File: src/rtl/cond_unit_pkg.sv
// Shared ARM definitions: condition-code encodings and NZCV flag bit positions.
package cond_unit_pkg;

    typedef enum logic [3:0] {
        COND_EQ = 4'h0, COND_NE = 4'h1, COND_CS = 4'h2, COND_CC = 4'h3,
        COND_MI = 4'h4, COND_PL = 4'h5, COND_VS = 4'h6, COND_VC = 4'h7,
        COND_HI = 4'h8, COND_LS = 4'h9, COND_GE = 4'hA, COND_LT = 4'hB,
        COND_GT = 4'hC, COND_LE = 4'hD, COND_AL = 4'hE, COND_NV = 4'hF
    } cond_e;

    localparam int FLAG_N = 3;
    localparam int FLAG_Z = 2;
    localparam int FLAG_C = 1;
    localparam int FLAG_V = 0;

endpackage

File: src/rtl/cond_unit_cond_check.sv
// Combinational condition-field evaluator: Cond x {N,Z,C,V} -> CondEx.
module cond_check
    import cond_unit_pkg::*;
(
    input  logic [3:0] cond,
    input  logic [3:0] flags,
    output logic       cond_ex
);

    logic n, z, c, v;

    assign n = flags[FLAG_N];
    assign z = flags[FLAG_Z];
    assign c = flags[FLAG_C];
    assign v = flags[FLAG_V];

    always_comb begin
        cond_ex = 1'b0;
        case (cond_e'(cond))
            COND_EQ: cond_ex = z;
            COND_NE: cond_ex = ~z;
            COND_CS: cond_ex = c;
            COND_CC: cond_ex = ~c;
            COND_MI: cond_ex = n;
            COND_PL: cond_ex = ~n;
            COND_VS: cond_ex = v;
            COND_VC: cond_ex = ~v;
            COND_HI: cond_ex = c & ~z;
            COND_LS: cond_ex = ~c | z;
            COND_GE: cond_ex = (n == v);
            COND_LT: cond_ex = (n != v);
            COND_GT: cond_ex = ~z & (n == v);
            COND_LE: cond_ex = z | (n != v);
            COND_AL: cond_ex = 1'b1;
            // Unconditional space is unsupported: never execute.
            COND_NV: cond_ex = 1'b0;
            default: cond_ex = 1'b0;
        endcase
    end

endmodule

File: src/rtl/cond_unit.sv
// NZCV flag register plus condition gating of the decoder's PC/register/memory write requests.
module cond_unit
    import cond_unit_pkg::*;
(
    input  logic       CLK,
    input  logic       nReset,
    input  logic [3:0] Cond,
    input  logic [3:0] ALUFlags,
    input  logic [1:0] FlagW,
    input  logic       PCS,
    input  logic       RegW,
    input  logic       MemW,
    input  logic       NoWrite,
    input  logic       Stall,
    output logic       CondEx,
    output logic       PCSrc,
    output logic       RegWrite,
    output logic       MemWrite,
    output logic [3:0] Flags
);

    logic [3:0] flags_q;
    logic       flag_upd;

    cond_check u_cond_check (
        .cond    (Cond),
        .flags   (flags_q),
        .cond_ex (CondEx)
    );

    // Condition is evaluated on pre-update flags; the write lands at the edge.
    assign flag_upd = CondEx & ~Stall;

    always_ff @(posedge CLK or negedge nReset) begin
        if (!nReset) begin
            flags_q <= 4'b0000;
        end else if (flag_upd) begin
            if (FlagW[1]) flags_q[FLAG_N:FLAG_Z] <= ALUFlags[FLAG_N:FLAG_Z];
            if (FlagW[0]) flags_q[FLAG_C:FLAG_V] <= ALUFlags[FLAG_C:FLAG_V];
        end
    end

    assign PCSrc    = PCS & CondEx;
    assign RegWrite = RegW & CondEx & ~NoWrite;
    assign MemWrite = MemW & CondEx;
    assign Flags    = flags_q;

endmodule

File: config.mk
export PLATFORM = ihp-sg13g2
export DESIGN_NAME = cond_unit
export DESIGN_NICKNAME = d
export VERILOG_FILES = /design/src/rtl/cond_unit_pkg.sv /design/src/rtl/cond_unit_cond_check.sv /design/src/rtl/cond_unit.sv
export SDC_FILE = /design/constraint.sdc
export NUM_CORES = 1
export LEC_CHECK = 0
export BUFFER_PORTS_ARGS = -buffer_cell sg13g2_buf_1
export CELL_PAD_IN_SITES_DETAIL_PLACEMENT = 2
export CELL_PAD_IN_SITES_GLOBAL_PLACEMENT = 2
export CORE_AREA = 22 22 85 88
export CTS_CLUSTER_DIAMETER = 150
export DETAILED_ROUTE_END_ITERATION = 10
export DIE_AREA = 0 0 107 110
export GPL_TIMING_DRIVEN = 0
export PLACE_DENSITY = 0.56
export SETUP_SLACK_MARGIN = 0.2
export SLEW_MARGIN = 20
export SYNTH_ARGS = -nofsm -noshare
export SYNTH_HDL_FRONTEND = slang
export SYNTH_HIERARCHICAL = 1
export SYNTH_SLANG_ARGS = --single-unit
File: constraint.sdc
create_clock -name CLK -period 1.66 [get_ports CLK]
set_clock_uncertainty 0.15 [all_clocks]
set_input_delay 0.332 -clock CLK [delete_from_list [all_inputs] [get_ports CLK]]
set_output_delay 0.332 -clock CLK [all_outputs]
set_load 0.02 [all_outputs]
==> results of run 1 <==
[cell families after synthesis]
kind of cell | Yosys count
flops | 4
buf+inv | 4
simple gates | 14
compound gates | 6
mux | 6
xor+xnor | 5
[timing repair]
action	in CTS	in global routing
resized for setup	13	1
setup buffers	9	3
hold buffers	0	0
setup endpoints to repair	8	8
pin swaps	10	4
[routing by layer]
metal	global-route usage [%]	wire length, um	up-vias
Metal3	3.28	778	0
Metal1	-	-	215
Metal5	0	0	-
Metal4	0	0	0
Metal2	6.86	1100	164
[path summary, 6_finish.rpt]
path / from / endpoint / slack [ns]
worst min register to register: Flags[1] / Flags[1] / 0.21
worst max-delay path: Cond[0] / RegWrite / -0.05
worst max register to register: Flags[3] / Flags[3] / 0.03
max in group asynchronous: nReset / Flags[3] / 1.06
min in group asynchronous: nReset / Flags[2] / 0.27
worst min-delay path: Flags[1] / Flags[1] / 0.21
[layout by cell type, fill, tap and decap left out, types with 2 or more instances in the layout]
cell	count
buf_1	28
inv_1	3
and2_2	2
buf_2	7
nor2_2	2
dfrbpq_1	2
nand3b_1	2
nor2_1	2
and2_1	2
dfrbpq_2	2
buf_16	2
mux2_1	5
o21ai_1	4
xnor2_1	4
nand2_2	2
buf_8	3
a221oi_1	2
[critical path: cells and delay by family]
family	cells	cell delay [ns]
xor+xnor	1	0.09
buf+inv	4	0.33
compound gates	3	0.24
simple gates	3	0.25
[Yosys cell counts]
cell,instances
and2_1,4
dfrbpq_1,4
nand2_1,3
a221oi_1,2
nand3b_1,2
xnor2_1,4
o21ai_1,4
mux2_2,1
xor2_1,1
buf_16,1
inv_1,3
mux2_1,5
nor2_1,4
nor3_1,1
[per-stage QoR]
| stage | std cells | utilization [%] |
|---|---|---|
| CTS | 76 | 25.3 |
| detailed placement | 63 | 20.3 |
| finish | 79 | 25.9 |
| global placement | 62 | 20.1 |
| floorplan | 39 | - |
| global route | 79 | 25.9 |
[layout make-up]
class | instances | area [um^2]
inverters | 3 | 16.3
plain buffers | 1 | 45.4
flip-flops and latches | 4 | 200
multi-input cells | 31 | 388
fillers | 310 | 2990
clock buffers | 4 | 34.5
repair buffers | 36 | 363
[power by group]
group	internal [mW]	switching, mW	total, mW
clock	0.0420	0.0258	0.0680
combinational	0.184	0.148	0.332
sequential	0.201	0.0288	0.229
total	0.427	0.203	0.629
==> flow_summary.json, run 1 <==
{
  "synth_simple_gate_area_share_pct": 19.4,
  "hold_viol": 0,
  "worst_slack_ns": -0.0511,
  "clk_latency_ns": 0.14,
  "ios": 25,
  "clock_path_buffers": 2,
  "num_vias": 379,
  "ant_nets": 0,
  "tns_ns": -0.0946,
  "yosysWarnings": 4,
  "avgSynthCellArea_um2": 16.1,
  "routedWlPerCell_um": 23.8,
  "fin_nets": 97,
  "status": "complete, but fails checks",
  "worstPathRequired_ns": 1.18,
  "core_area_um2": 4040,
  "worst_pin_slew_ns": 0.135,
  "critPathArrivalTime_ns": 1.23,
  "violations": "setup timing",
  "drive_gt1_share_pct": 27.8,
  "portBuffers": 23,
  "synth_area_um2": 628,
  "synthToLayoutAreaGrowth_pct": 66.8,
  "critical_path.max_stage_delay_ns": 0.13,
  "synth_compound_area_share_pct": 10.4,
  "reg2regPathDepth": 11,
  "yosysUniqueCellTypes": 14,
  "ir_worst_vdd_v": 0.00327,
  "min_period_ns": 1.71,
  "grt_max_degree": 7,
  "grt_use_total_pct": 2.44,
  "rows": 17,
  "synth_mux_area_share_pct": 17.6,
  "dieHeight_um": 110,
  "n_antenna_cell": 0,
  "cts_root_buffer": "buf_2",
  "syn_inst": 39,
  "largest_register_ffs": 4,
  "syn-num-nets": 56,
  "fin_crit_sh_pct": 103,
  "grt_pass1_wl_um": 2840,
  "fin_area_um2": 1050,
  "synth_comb_area_leader": "simple AND/OR/NAND/NOR gates",
  "crit_path_end_kind": "output port",
  "synth_top_area_cell": "dfrbpq_1",
  "dieArea_um2": 11800,
  "cp-start-kind": "input pin",
  "synth_area_leaders": "dfrbpq_1, mux2_1, xnor2_1",
  "initial_core_util_pct": 15.5,
  "yosysTopAreaCellShare_pct": 31.2,
  "power.density_nw_per_um2": 601,
  "worst-setup-path-type": "input pin to output port",
  "fanout_violations": 0,
  "drtIter0Drc": 12,
  "finalSetupViolCount": 3,
  "hold_ws_ns": 0.212,
  "cts_tree": "done",
  "path_cells": "buf_16 -> buf_16 -> xnor2_1 -> a221oi_1 -> and2_1 -> o21ai_1 -> o21ai_1 -> buf_2 -> nand2_2 -> nor2_2 -> buf_8",
  "gp_congestion": 0.523,
  "taps": 0,
  "cts.sinks": 4,
  "grt_pass1_vias": 403,
  "p_total_uw": 629,
  "viasPerCell": 4.80,
  "h-tree-depth": 1,
  "post-place-ws_ns": -0.298,
  "worst-path-max-fanout": 6,
  "hold_class": "register to register",
  "die_w_um": 107,
  "grt_overflow": 0,
  "slew_violations": 0,
  "finalWirelength_um": 1880,
  "slew_headroom_pct": 94.6,
  "route.detailed.drc": 0,
  "ys_seq_elements": 4,
  "clkTransAtPathRegs_ns": 0.03,
  "antenna_found_initial": 0,
  "synthXorXnorAreaFrac_pct": 11.6,
  "worst_path_max_delay_cell": "a221oi_1",
  "leakagePower_nw": 190,
  "fmax_mhz": 584,
  "cts_buffers": 3,
  "whs_path_depth": 1,
  "seq_area_frac_synth_pct": 31.2,
  "rsz0062_at_grt": "true",
  "first_pass_iters": 2,
  "maxCapViolations": 0,
  "placed_area_um2": 820
}
(Power assumes the default switching activity.)
==> run 2: changes to the inputs <==
Settings changed: CTS_BUF_LIST from default to sg13g2_buf_4 sg13g2_buf_8.
==> run 2 against run 1 <==
Against the previous run:
- non-clock buffer count rose by 1
- cell count rose by 1.3%
- highest routed layer unchanged
- largest power group unchanged
- worst hold slack got worse by 0.00098 ns
- the flow still finishes with violations (setup timing)
==> flow_summary.json, run 2 (same netlist as run 1, synthesis figures left out) <==
{
  "critPathArrivalTime_ns": 1.24,
  "grt_max_degree": 7,
  "fmax_mhz": 581,
  "grt_overflow": 0,
  "min_period_ns": 1.72,
  "worst_slack_ns": -0.0601,
  "taps": 0,
  "worstPathRequired_ns": 1.18,
  "rsz0062_at_grt": "true",
  "dieHeight_um": 110,
  "worst-setup-path-type": "input pin to output port",
  "power.density_nw_per_um2": 622,
  "route.detailed.drc": 0,
  "fin_area_um2": 1070,
  "first_pass_iters": 2,
  "slew_violations": 0,
  "cts_tree": "done",
  "post-place-ws_ns": -0.298,
  "clock_path_buffers": 2,
  "largest_register_ffs": 4,
  "fanout_violations": 0,
  "fin_nets": 98,
  "cts_root_buffer": "buf_4",
  "slew_headroom_pct": 94.6,
  "p_total_uw": 665,
  "leakagePower_nw": 190,
  "n_antenna_cell": 0,
  "rows": 17,
  "finalWirelength_um": 1910,
  "core_area_um2": 4040,
  "die_w_um": 107,
  "drtIter0Drc": 14,
  "num_vias": 379,
  "gp_congestion": 0.523,
  "holdBufCountCts": 0,
  "hold_viol": 0,
  "placed_area_um2": 820,
  "worst-path-max-fanout": 6,
  "dpl.cell_count": 63,
  "h-tree-depth": 1,
  "initial_core_util_pct": 15.5,
  "cp-start-kind": "input pin",
  "cts.sinks": 4,
  "status": "complete, but fails checks",
  "cts_buffers": 3,
  "finalSetupViolCount": 8,
  "grt_pass1_wl_um": 2970,
  "maxCapViolations": 0,
  "grt_pass1_vias": 434,
  "instances_no_fill": 80,
  "grt_use_total_pct": 2.53,
  "ios": 25,
  "nFillCells": 308,
  "antenna_found_initial": 0,
  "clkTransAtPathRegs_ns": 0.03,
  "ir_worst_vdd_v": 0.00994,
  "crit_path_end_kind": "output port",
  "worst_pin_slew_ns": 0.135,
  "clk_latency_ns": 0.16,
  "drive_gt1_share_pct": 27.5,
  "ant_nets": 0,
  "hold_class": "register to register",
  "hold_ws_ns": 0.211,
  "portBuffers": 23,
  "synthToLayoutAreaGrowth_pct": 70.2,
  "mostFrequentLayoutCells": "buf_1, mux2_1",
  "dieArea_um2": 11800,
  "fin_crit_sh_pct": 104,
  "routedWlPerCell_um": 23.9,
  "final_common_cell": "buf_1",
  "violations": "setup timing",
  "viasPerCell": 4.74
}
run 2: where the power goes:
group          internal, mW  switching, mW
logic                 0.190          0.152
clock network        0.0674         0.0280
registers             0.201         0.0269
total                 0.458          0.207
run 2: layer usage:
| metal | track usage, % | vias up | wire (um) |
|---|---|---|---|
| Metal2 | 7.11 | 162 | 1140 |
| Metal4 | 0 | 0 | 0 |
| Metal5 | 0 | - | 0 |
| Metal3 | 3.44 | 0 | 771 |
| Metal1 | - | 217 | - |
run 2: path summary, 6_finish.rpt:
| path | startpoint | endpoint | slack, ns | depth (start not counted) |
|---|---|---|---|---|
| setup reg to reg | Flags[3] | Flags[3] | -0.02 | 12 |
| hold reg to reg | Flags[1] | Flags[1] | 0.21 | 1 |
| min in group asynchronous | nReset | Flags[2] | 0.26 | 1 |
| hold / removal | Flags[1] | Flags[1] | 0.21 | 1 |
| max in group asynchronous | nReset | Flags[3] | 1.08 | 1 |
| setup / recovery | Cond[0] | RegWrite | -0.06 | 11 |
run 2: area by class of cell:
type                       instances  area (um^2)  share of cell area, %
multi-input combinational         31          388                   36.3
timing repair buffer              37          370                   34.6
sequential                         4          200                   18.7
buffer                             1         45.4                   4.24
clock buffer                       3         43.5                   4.07
inverter                           3         16.3                   1.53
clock inverter                     1         5.44                  0.509
run 2: per-stage QoR:
stage / setup TNS [ns] / utilization (%)
floorplan: -0.0150 / -
global placement: -1.39 / 20.1
detailed placement: -1.69 / 20.3
CTS: -0.387 / 26.4
global route: -1.23 / 26.4
finish: -0.277 / 26.4
run 2: timing repair:
| item | 4_1_cts | 5_1_grt |
|---|---|---|
| setup buffers | 13 | 0 |
| endpoints found under the setup margin | 8 | 8 |
| resized for setup | 13 | 1 |
| pin swaps | 11 | 5 |
run 2: worst max-delay path, stage by stage:
cell      delay [ns]
buf_16          0.06
buf_16          0.07
xnor2_1         0.09
a221oi_1        0.13
and2_1          0.12
o21ai_1         0.06
o21ai_1         0.05
buf_2           0.12
nand2_2         0.06
nor2_2          0.07
buf_8           0.09
